### src/rtl/code_bcd_dec_if.sv
// Serial-code to BCD decoder bus: bit-serial input handshake plus the
// assembled-word output handshake and its status flags.
interface code_bcd_dec_if;
  logic        bit_in;
  logic        bit_valid;
  logic        in_ready;
  logic [15:0] bcd_out;
  logic        out_valid;
  logic        out_ready;
  logic        code_err;
  logic [7:0]  err_cnt;

  modport master (
    output bit_in, bit_valid, out_ready,
    input  in_ready, bcd_out, out_valid, code_err, err_cnt
  );

  modport slave (
    input  bit_in, bit_valid, out_ready,
    output in_ready, bcd_out, out_valid, code_err, err_cnt
  );
endinterface

### src/rtl/code_bcd_dec.sv
// Serial codeword to 4-digit BCD decoder.
// Collects 16 bits (four 4-bit codewords, MSB first), decodes each codeword
// to a BCD digit as it completes, then holds the word until the consumer
// takes it. Invalid codewords store digit 0 and raise a sticky code_err.
// Optional build macro CODE_BCD_DEC_ERR_CNT_EN enables a saturating
// invalid-codeword counter on err_cnt; otherwise err_cnt is tied to zero.
module code_bcd_dec (
  input logic          clk,
  input logic          rst,
  code_bcd_dec_if.slave bus
);

  typedef enum logic {COLLECT, HOLD} state_t;

  state_t      state, state_nxt;
  // First three bits of the codeword in flight; the fourth bit is taken
  // straight from bit_in so the codeword can be decoded in its own cycle.
  logic [2:0]  prefix;
  logic [1:0]  bit_cnt;
  logic [1:0]  dig_cnt;
  logic [15:0] bcd_reg;
  logic        err_reg;
  logic        in_ready_c;
  logic        out_valid_c;
  logic        accept;
  logic        cw_done;
  logic        word_done;
  logic        xfer;
  logic [3:0]  codeword;
  logic [3:0]  digit;
  logic        invalid;

  assign accept    = bus.bit_valid && (state == COLLECT);
  assign codeword  = {prefix, bus.bit_in};
  assign cw_done   = accept && (bit_cnt == 2'd3);
  assign word_done = cw_done && (dig_cnt == 2'd3);
  assign xfer      = (state == HOLD) && bus.out_ready;

  // Map the completed codeword to its digit and flag the unused codes.
  always_comb begin
    digit   = 4'd0;
    invalid = 1'b0;
    case (codeword)
      4'b0000: digit = 4'd0;
      4'b0111: digit = 4'd1;
      4'b0110: digit = 4'd2;
      4'b0101: digit = 4'd3;
      4'b0100: digit = 4'd4;
      4'b1011: digit = 4'd5;
      4'b1010: digit = 4'd6;
      4'b1001: digit = 4'd7;
      4'b1000: digit = 4'd8;
      4'b1111: digit = 4'd9;
      default: invalid = 1'b1;
    endcase
  end

  // State register.
  always_ff @(posedge clk or posedge rst) begin
    if (rst) state <= COLLECT;
    else     state <= state_nxt;
  end

  // Next state and handshake outputs: collect until the 16th bit, then hold.
  always_comb begin
    state_nxt   = state;
    in_ready_c  = 1'b0;
    out_valid_c = 1'b0;
    case (state)
      COLLECT: begin
        in_ready_c = 1'b1;
        if (word_done) state_nxt = HOLD;
      end
      HOLD: begin
        out_valid_c = 1'b1;
        if (bus.out_ready) state_nxt = COLLECT;
      end
    endcase
  end

  // Shift in accepted bits, store each decoded digit, and rearm on transfer.
  always_ff @(posedge clk or posedge rst) begin
    if (rst) begin
      prefix  <= 3'd0;
      bit_cnt <= 2'd0;
      dig_cnt <= 2'd0;
      bcd_reg <= 16'h0000;
      err_reg <= 1'b0;
    end else if (accept) begin
      prefix  <= codeword[2:0];
      bit_cnt <= bit_cnt + 2'd1;
      if (cw_done) begin
        case (dig_cnt)
          2'd0: bcd_reg[15:12] <= digit;
          2'd1: bcd_reg[11:8]  <= digit;
          2'd2: bcd_reg[7:4]   <= digit;
          2'd3: bcd_reg[3:0]   <= digit;
        endcase
        dig_cnt <= dig_cnt + 2'd1;
        if (invalid) err_reg <= 1'b1;
      end
    end else if (xfer) begin
      bit_cnt <= 2'd0;
      dig_cnt <= 2'd0;
      err_reg <= 1'b0;
    end
  end

`ifdef CODE_BCD_DEC_ERR_CNT_EN
  logic [7:0] err_cnt_q;

  // Count invalid codewords across words, sticking at 255.
  always_ff @(posedge clk or posedge rst) begin
    if (rst)                                   err_cnt_q <= 8'h00;
    else if (cw_done && invalid && err_cnt_q != 8'hFF) err_cnt_q <= err_cnt_q + 8'h01;
  end

  assign bus.err_cnt = err_cnt_q;
`else
  assign bus.err_cnt = 8'h00;
`endif

  assign bus.in_ready  = in_ready_c;
  assign bus.out_valid = out_valid_c;
  assign bus.bcd_out   = bcd_reg;
  assign bus.code_err  = err_reg;

endmodule

### src/flat_wrapper.sv
// flat-port wrapper written by rule: the top's interface ports become plain ports
module code_bcd_dec_flat 
  (clk, rst, bus_bit_in, bus_bit_valid, bus_out_ready, bus_in_ready, bus_bcd_out, bus_out_valid, bus_code_err, bus_err_cnt);
  code_bcd_dec_if bus_i ();
  input logic clk;
  input logic rst;
  input wire logic [$bits(bus_i.bit_in)-1:0] bus_bit_in;
  input wire logic [$bits(bus_i.bit_valid)-1:0] bus_bit_valid;
  input wire logic [$bits(bus_i.out_ready)-1:0] bus_out_ready;
  output wire logic [$bits(bus_i.in_ready)-1:0] bus_in_ready;
  output wire logic [$bits(bus_i.bcd_out)-1:0] bus_bcd_out;
  output wire logic [$bits(bus_i.out_valid)-1:0] bus_out_valid;
  output wire logic [$bits(bus_i.code_err)-1:0] bus_code_err;
  output wire logic [$bits(bus_i.err_cnt)-1:0] bus_err_cnt;
  assign bus_i.bit_in = bus_bit_in;
  assign bus_i.bit_valid = bus_bit_valid;
  assign bus_i.out_ready = bus_out_ready;
  assign bus_in_ready = bus_i.in_ready;
  assign bus_bcd_out = bus_i.bcd_out;
  assign bus_out_valid = bus_i.out_valid;
  assign bus_code_err = bus_i.code_err;
  assign bus_err_cnt = bus_i.err_cnt;
  code_bcd_dec u_core (.clk(clk), .rst(rst), .bus(bus_i));
endmodule
### config.mk
export PLATFORM = ihp-sg13g2
export DESIGN_NAME = code_bcd_dec_flat
export DESIGN_NICKNAME = d
export VERILOG_FILES = /design/src/rtl/code_bcd_dec_if.sv /design/src/rtl/code_bcd_dec.sv /design/src/flat_wrapper.sv
export SDC_FILE = /design/constraint.sdc
export NUM_CORES = 1
export LEC_CHECK = 0
export BUFFER_PORTS_ARGS = -buffer_cell sg13g2_buf_2
export CAP_MARGIN = 20
export CORE_MARGIN = 20
export CORE_UTILIZATION = 30
export DETAILED_ROUTE_END_ITERATION = 10
export HOLD_SLACK_MARGIN = 0.05
export SLEW_MARGIN = 40
export SYNTH_ARGS = -nofsm -noshare
export SYNTH_HDL_FRONTEND = slang
export SYNTH_SLANG_ARGS = --single-unit
### constraint.sdc
create_clock -name clk -period 3 [get_ports clk]
set_clock_uncertainty 0.2 [all_clocks]
set_input_delay 0.3 -clock clk [delete_from_list [all_inputs] [get_ports clk]]
set_output_delay 0.3 -clock clk [all_outputs]
set_load 0.1 [all_outputs]
==> flow_summary.json, run 1 <==
{
  "status": "finished, final reports clean",
  "synth_top_cell_by_area": "dfrbpq_1",
  "synth_most_common_cell": "dfrbpq_1",
  "grt_max_degree": 9,
  "io_buffers": 23,
  "drt_iter0_drc": 29,
  "rows": 21,
  "yosys_warnings": 1,
  "num_vias": 751,
  "nets": 140,
  "finalSetupTns_ns": 0,
  "finalCritPeriodShare_pct": 44.5,
  "setup.worst_path.start_class": "flip-flop",
  "antenna_found_initial": 0,
  "power_density_nw_per_um2": 563,
  "crit_path_end_kind": "flip-flop",
  "grt_pass1_vias": 798,
  "path_clk_slew_ns": 0.05,
  "stdcell_count": 136,
  "hold_class": "in -> reg",
  "fmax_ghz": 0.749,
  "dr.pass1.iters": 3,
  "worst_pin_slew_ns": 0.300,
  "cap_violations": 0,
  "synth_area_um2": 2160,
  "synth-xor-area-share_pct": 2.02,
  "routed_wl_mm": 3.65,
  "cts.repair.resized": 0,
  "avgSynthCellArea_um2": 20.8,
  "post_cts.repair.setup_buffers": 0,
  "drtAntennaViolNets": 0,
  "synth_ff_type": "dfrbpq_1",
  "area_growth_syn_to_layout_pct": 13.0,
  "synth_comb_area_leader": "multiplexers",
  "ctsHoldBuffers": 0,
  "track_usage_pct": 3.25,
  "start_util_pct": 32.2,
  "routabilityCongestion": 0.507,
  "synth_compound_area_share_pct": 5.46,
  "drive_gt1_share_pct": 24.3,
  "die_x_um": 125,
  "syn_inst": 104,
  "root_buffer": "buf_4",
  "grt_pass1_wl_mm": 5.44,
  "ys_types": 25,
  "dp_cells": 128,
  "drc": 0,
  "synth_top_cell_area_share_pct": 56.7,
  "ys_top_cells_by_count": "25 x dfrbpq_1, 19 x mux2_1, 10 x buf_1",
  "cts_num_sinks": 25,
  "fillerInstances": 427,
  "design.die.area_um2": 15600,
  "p_leak_nw": 277,
  "drv_slew": 0,
  "ys_seq_area_share_pct": 56.7,
  "antenna_cells": 0,
  "fp.coreArea_um2": 6710,
  "fin_crit_ns": 1.33,
  "critical_path_class": "reg -> reg",
  "setup_viol": 0,
  "cp.required_ns": 2.88,
  "hold_viol": 0,
  "wire_per_inst_um": 26.8,
  "ir_drop_uv": 2390,
  "die_h_um": 125,
  "tap_cells": 0,
  "critPathMaxFanout": 7,
  "critPathMaxStageDelay_ns": 0.28,
  "synth.area.top_cells": "dfrbpq_1 57%, mux2_1 16%, buf_1 3.4%, nor3_2 3.0%, o21ai_1 2.9%",
  "path_cells": "nand3b_1 > nor3_2 > mux2_1",
  "synth-simple-area-share_pct": 13.4,
  "rsz0062_at_grt": "false",
  "clk_latency_ns": 0.19,
  "crit_slowest_cell": "nand3b_1",
  "ys_seq_elements": 25,
  "hpwl_mm": 2.88,
  "tritoncts": "done",
  "arrival_ns": 1.21,
  "numCtsBuffers": 5,
  "synth.mux.area_fraction_pct": 16.0,
  "drv_fanout": 0,
  "clockBufferDepth": 2,
  "vias_per_cell": 5.52,
  "grt.overflow.total": 0,
  "h-tree-depth": 2,
  "boundaryPins": 32,
  "maxSlewHeadroom_pct": 88.0
}
==> report_power, final <==
group          internal (mW)  switching (mW)  total (mW)
registers              0.619          0.0533       0.673
logic                  0.145           0.421       0.566
clock network         0.0646          0.0711       0.136
==> layout make-up <==
cell class	count	area [µm²]	area share [%]
multi-input combinational	62	795	32.6
sequential	25	1220	50.2
inverter	4	21.8	0.892
clock buffer	5	72.6	2.97
clock inverter	3	16.3	0.669
timing repair buffer	29	252	10.3
tie	8	58.1	2.38
==> worst max-delay path: cells and delay by family, from the launching register on <==
family,cells,cell delay [ns]
and+or+nand+nor,2,0.55
muxes,1,0.22
DFF,1,0.25
==> worst paths after layout <==
check / slack [ns] / end / cells past startpoint / startpoint
worst max-delay path: 1.67 / u_core.bus.bcd_out[10] / 3 / u_core.bit_cnt[0]
max in group asynchronous: 2.13 / u_core.state / 3 / rst
worst max register to register: 1.67 / u_core.bus.bcd_out[10] / 3 / u_core.bit_cnt[0]
worst min register to register: 0.12 / u_core.bus.bcd_out[14] / 1 / u_core.bus.bcd_out[14]
worst min-delay path: 0.1 / u_core.prefix[0] / 3 / bus_bit_in
min in group asynchronous: 0.17 / u_core.bus.bcd_out[12] / 2 / rst
==> metrics by stage <==
stage	power, mW	setup slack, ns	area (µm²)	utilization (%)	hold WS, ns
finish	1.37	1.67	2440	36.4	0.0950
CTS	1.39	1.64	2440	36.4	0.0911
global route	1.43	1.56	2440	36.4	0.0864
floorplan	1.15	1.55	2210	-	0.111
global placement	1.24	1.54	2350	35.1	0.108
detailed placement	1.25	1.53	2350	35.1	0.109
==> kinds of logic after synthesis <==
logic type | after synthesis
mux | 19
buf+inv | 16
other cells | 1
flops | 25
compound gates | 12
simple gates | 28
xor+xnor | 3
==> per-layer routing <==
layer,vias up,track usage [%],part of all wire [%],wire [µm]
Metal1,426,-,-,-
Metal2,325,7.41,51,1860
Metal3,0,5.78,49,1790
Metal4,0,0,0,0
Metal5,-,0,0,0
==> state kept, by name, indices dropped and copies added (netlist names) <==
| signal | flops |
|---|---|
| u_core.bus.bcd_out | 16 |
| u_core.prefix | 3 |
| u_core.bit_cnt | 2 |
| u_core.dig_cnt | 2 |
| u_core.bus.code_err | 1 |
| u_core.state | 1 |
==> placed cells by master (no fill, tap or decap), types with 4 or more instances in the layout <==
cell type,count
inv_1,7
nor3_2,4
nand2_1,6
buf_1,6
dfrbpq_1,25
mux2_1,19
buf_4,5
buf_2,23
o21ai_1,7
tielo,8
Power figures use the tool's default switching activity.
==> run 2, diff against run 1 <==
- clock period: 3 -> 1.3 ns (I/O delays scaled with it)
==> run 2 against run 1 <==
  * Cell area increased by 5.0%
  * Non-clock buffer count rose by 8
  * Clock power increased by 130%
==> flow_summary.json, run 2 (synthesis gave the netlist of run 1 again) <==
{
  "hold_class": "in -> reg",
  "design.die.area_um2": 15600,
  "wl_metal2_mm": 1.89,
  "ir_drop_uv": 5170,
  "hold_viol": 0,
  "io_buffers": 23,
  "routed_wl_mm": 3.78,
  "die_x_um": 125,
  "numCtsBuffers": 5,
  "num_vias": 827,
  "mostFrequentLayoutCell": "dfrbpq_1",
  "p_leak_nw": 267,
  "critPathMaxStageDelay_ns": 0.36,
  "metal4_length_um": 70,
  "worst_pin_slew_ns": 0.249,
  "share_seq_of_total_power_pct": 48.3,
  "h-tree-depth": 2,
  "die_h_um": 125,
  "power_density_nw_per_um2": 1260,
  "antenna_found_initial": 0,
  "antenna_cells": 0,
  "cts_num_sinks": 25,
  "crit_slowest_cell": "dlygate4sd3_1",
  "cp.required_ns": 1.18,
  "maxSlewHeadroom_pct": 90.1,
  "finalCritPeriodShare_pct": 95.6,
  "crit_path_end_kind": "flip-flop",
  "root_buffer": "buf_4",
  "grt_max_degree": 9,
  "status": "finished, final reports clean",
  "setup.worst_path.start_class": "input port",
  "grt_pass1_wl_mm": 5.63,
  "path_clk_slew_ns": 0.05,
  "track_usage_pct": 3.38,
  "drv_fanout": 0,
  "clockBufferDepth": 2,
  "hpwl_mm": 2.96,
  "vias_per_cell": 5.74,
  "fin_ws_ns": 0.0574,
  "route.metal3.wl_mm": 1.82,
  "grt_pass1_vias": 844,
  "top_layer": "Metal4",
  "cts.repair.resized": 0,
  "path_cells": "dlygate4sd3_1 > buf_2 > or2_1 > o21ai_1 > mux2_1",
  "critical_path_class": "in -> reg",
  "layout_common_cells": "24 x dfrbpq_1, 23 x buf_2, 19 x mux2_1",
  "fmax_ghz": 0.805,
  "arrival_ns": 1.12,
  "cap_violations": 0,
  "intPower_mw": 1.95,
  "clk_latency_ns": 0.20,
  "p_switching_mw": 1.27,
  "drt_iter0_drc": 43,
  "rows": 21,
  "dp_slack_ns": 0.0650,
  "critPathMaxFanout": 5,
  "tap_cells": 0,
  "crit_buf_inv": 2,
  "dr.pass1.iters": 4,
  "drv_slew": 0,
  "start_util_pct": 32.2,
  "combPwrFrac_pct": 42.1,
  "fin_crit_ns": 1.24,
  "setup_viol": 0,
  "drc": 0,
  "clkPwrFrac_pct": 9.6,
  "swShare_pct": 39.4,
  "largest_reg_flops": 16,
  "tritoncts": "done",
  "crit_family": "buffers and inverters",
  "drive_gt1_share_pct": 24.3,
  "rsz0062_at_grt": "false",
  "routabilityCongestion": 0.511,
  "area_growth_syn_to_layout_pct": 18.7,
  "wire_per_inst_um": 26.3,
  "drtAntennaViolNets": 0,
  "fp.coreArea_um2": 6710,
  "finalSetupTns_ns": 0,
  "nets": 148,
  "boundaryPins": 32,
  "grt.overflow.total": 0
}
run 2: cell count changes in the layout (fill, tap and decap cells not counted):
cell           change
buf_1              +2
dfrbpq_2           +1
dlygate4sd3_1      +5
dfrbpq_1           -1
buf_8              +1
run 2: per-stage QoR:
step           power (mW)  hold slack (ns)  std cells  cell area, µm²  util [%]
2_1_floorplan        2.64           0.0256        111            2210         -
6_report             3.22           0.0575        144            2560      38.2
3_5_place_dp         2.90            0.109        130            2370      35.3
5_1_grt              3.34           0.0534        144            2560      38.2
3_3_place_gp         2.88            0.106        130            2370      35.3
4_1_cts              3.24           0.0555        143            2540      37.9
run 2: worst paths after layout:
kind / from / to / slack (ns) / cells after the start
worst max-delay path: bus_bit_in / u_core.bus.bcd_out[3] / 0.06 / 5
worst min-delay path: bus_bit_valid / u_core.prefix[0] / 0.06 / 4
worst max register to register: u_core.state / u_core.bus.bcd_out[8] / 0.09 / 4
worst min register to register: u_core.bus.bcd_out[0] / u_core.bus.bcd_out[0] / 0.12 / 1
max in group asynchronous: rst / u_core.dig_cnt[0] / 0.22 / 4
min in group asynchronous: rst / u_core.bit_cnt[1] / 0.38 / 3
run 2: area by class of cell:
class / instances / area [µm²]
tie: 8 / 58.1
clock buffer: 5 / 72.6
timing repair buffer: 37 / 372
inverter: 4 / 21.8
sequential: 25 / 1230
fill: 439 / 4140
multi-input combinational: 62 / 795
clock inverter: 3 / 16.3
run 2: metal layers:
layer	GRT usage, %	vias to the layer above
Metal3	5.80	16
Metal1	-	440
Metal2	7.98	371
Metal4	0	0
Metal5	0	-
run 2: power by group through the flow:
stage / clock network (mW) / registers (mW) / logic, mW
3_3_place_gp: 0 / 1.56 / 1.32
3_5_place_dp: 0 / 1.57 / 1.33
5_1_grt: 0.351 / 1.58 / 1.41
6_report: 0.309 / 1.56 / 1.35
2_1_floorplan: 0 / 2.20 / 0.448
4_1_cts: 0.323 / 1.56 / 1.36
run 2: repair_timing:
action | 4_1_cts | 5_1_grt
endpoints found under the setup margin | 0 | 4
setup buffers | 0 | 1
hold endpoints to repair | 8 | 0
hold buffers | 5 | 0
run 2: worst min-delay path, delay by kind of cell:
family | cells | cell delay (ns)
buf+inv | 1 | 0.08
simple gates | 2 | 0.17
compound gates | 1 | 0.04
==> run 3, diff against run 2 <==
- ABC_CLOCK_PERIOD_IN_PS: unset -> 1300
- CTS_BUF_LIST: unset -> sg13g2_buf_2
==> run 3 against run 2 <==
  * Non-clock buffer count rose by 1
  * Power fell by 2.6%
  * Fmax rose by 0.84%
  * Via count fell by 0.60%
  * Clock power fell by 24%
  * First-iteration DRC count fell by 2.3%
  * Setup slack improved by 0.010 ns
  * Sequential power barely moved
  * Cell area fell by 0.42%
  * Critical path depth did not move
  * Combinational power barely moved
  * Highest routed layer unchanged
==> flow_summary.json, run 3 (synthesis gave the netlist of run 1 again) <==
{
  "root_buffer": "buf_2",
  "critPathMaxFanout": 5,
  "grt.overflow.total": 0,
  "dp_slack_ns": 0.0650,
  "fin_crit_ns": 1.23,
  "drt_iter0_drc": 42,
  "cts.repair.resized": 0,
  "h-tree-depth": 2,
  "numCtsBuffers": 5,
  "layout_common_cells": "28 x buf_2, 24 x dfrbpq_1, 19 x mux2_1",
  "r2r.worst_path.cells": 4,
  "routed_wl_mm": 3.75,
  "place_area_um2": 2370,
  "rsz0062_at_grt": "false",
  "path_clk_slew_ns": 0.07,
  "die_x_um": 125,
  "drive_gt1_share_pct": 24.1,
  "power_density_nw_per_um2": 1230,
  "swShare_pct": 40.0,
  "crit_slowest_cell": "dlygate4sd3_1",
  "fp.coreArea_um2": 6710,
  "cap_violations": 0,
  "cp.required_ns": 1.18,
  "crit_end": "u_core.bus.bcd_out[7]",
  "setup.worst_path.start_class": "input port",
  "drtAntennaViolNets": 0,
  "grt_pass1_vias": 855,
  "intPower_mw": 1.88,
  "tritoncts": "done",
  "path_cells": "dlygate4sd3_1 > buf_2 > or2_1 > o21ai_1 > mux2_1",
  "grt_pass1_wl_mm": 5.62,
  "combPwrFrac_pct": 43.2,
  "hold_class": "in -> reg",
  "fin_area_um2": 2550,
  "fmax_ghz": 0.812,
  "grt_max_degree": 9,
  "p_leak_nw": 267,
  "setup_viol": 0,
  "clkPwrFrac_pct": 7.5,
  "num_vias": 822,
  "worstReg2RegEnd": "u_core.bus.bcd_out[8]",
  "mostFrequentLayoutCell": "buf_2",
  "drc": 0,
  "largest_reg_flops": 16,
  "ir_drop_uv": 4040,
  "antenna_cells": 0,
  "antenna_found_initial": 0,
  "die_h_um": 125,
  "r2r_slack_ns": 0.08,
  "design.die.area_um2": 15600,
  "finalSetupTns_ns": 0,
  "tap_cells": 0,
  "hold_viol": 0,
  "nets": 149,
  "drv_slew": 0,
  "crit_path_end_kind": "flip-flop",
  "rows": 21,
  "critical_path.startpoint": "bus_bit_in",
  "clk_latency_ns": 0.20,
  "area_growth_syn_to_layout_pct": 18.2,
  "dr.pass1.iters": 3,
  "wire_per_inst_um": 25.9,
  "routabilityCongestion": 0.511,
  "fin_ws_ns": 0.0678,
  "start_util_pct": 32.2,
  "worst_pin_slew_ns": 0.246,
  "r2r-start": "u_core.state",
  "critPathMaxStageDelay_ns": 0.36,
  "critical_path_class": "in -> reg",
  "finalCritPeriodShare_pct": 94.8,
  "track_usage_pct": 3.33,
  "arrival_ns": 1.12,
  "clockBufferDepth": 2,
  "cts_num_sinks": 25,
  "hpwl_mm": 2.96,
  "vias_per_cell": 5.67,
  "status": "finished, final reports clean",
  "boundaryPins": 32,
  "io_buffers": 23,
  "p_switching_mw": 1.25,
  "maxSlewHeadroom_pct": 90.2,
  "share_seq_of_total_power_pct": 49.3,
  "drv_fanout": 0
}
[run 3: per-layer routing]
layer | track usage [%] | wire [µm]
Metal2 | 7.95 | 1910
Metal3 | 5.65 | 1790
Metal4 | 0 | 48
Metal5 | 0 | 0
[run 3: worst min path at each step]
stage / start / endpoint / slack, ns / cells after the start
global route: bus_bit_valid / u_core.bus.code_err / 0.06 / 4
floorplan: bus_bit_in / u_core.prefix[0] / 0.03 / 2
CTS: bus_bit_valid / u_core.bus.code_err / 0.05 / 4
finish: bus_bit_valid / u_core.bus.code_err / 0.06 / 4
detailed placement: u_core.bus.bcd_out[1] / u_core.bus.bcd_out[1] / 0.11 / 1
global placement: u_core.state / u_core.bit_cnt[0] / 0.11 / 1
[run 3: area by class of cell]
type | count | area (µm²)
clock buffers | 5 | 45.4
clock inverters | 3 | 16.3
fillers | 443 | 4150
inverters | 4 | 21.8
multi-input cells | 62 | 795
flip-flops and latches | 25 | 1230
tie cells | 8 | 58.1
repair buffers | 38 | 388
[run 3: through the flow]
stage	hold slack [ns]	std cells	utilization, %	power (mW)
after floorplan	0.0256	111	-	2.64
after global placement	0.106	130	35.3	2.88
after detailed placement	0.109	130	35.3	2.90
after CTS	0.0527	144	37.7	3.16
after global routing	0.0600	145	38.0	3.26
final	0.0590	145	38.0	3.14
[run 3: timing repair]
action                                  4_1_cts  5_1_grt
hold buffers                                  6        0
setup buffers                                 0        1
endpoints found under the setup margin        0        4
hold endpoints to repair                      8        0
[run 3: power by group through the flow]
stage          Clock [mW]  Sequential, mW  Combinational [mW]
2_1_floorplan           0            2.20               0.448
3_3_place_gp            0            1.56                1.32
3_5_place_dp            0            1.57                1.33
4_1_cts             0.248            1.55                1.36
5_1_grt             0.272            1.57                1.41
6_report            0.234            1.55                1.35
[run 3: worst max-delay path, delay by kind of cell]
| family | cells | cell delay (ns) |
|---|---|---|
| AOI/OAI and AO/OA | 1 | 0.24 |
| muxes | 1 | 0.15 |
| and+or+nand+nor | 1 | 0.14 |
| buffers and inverters | 2 | 0.46 |
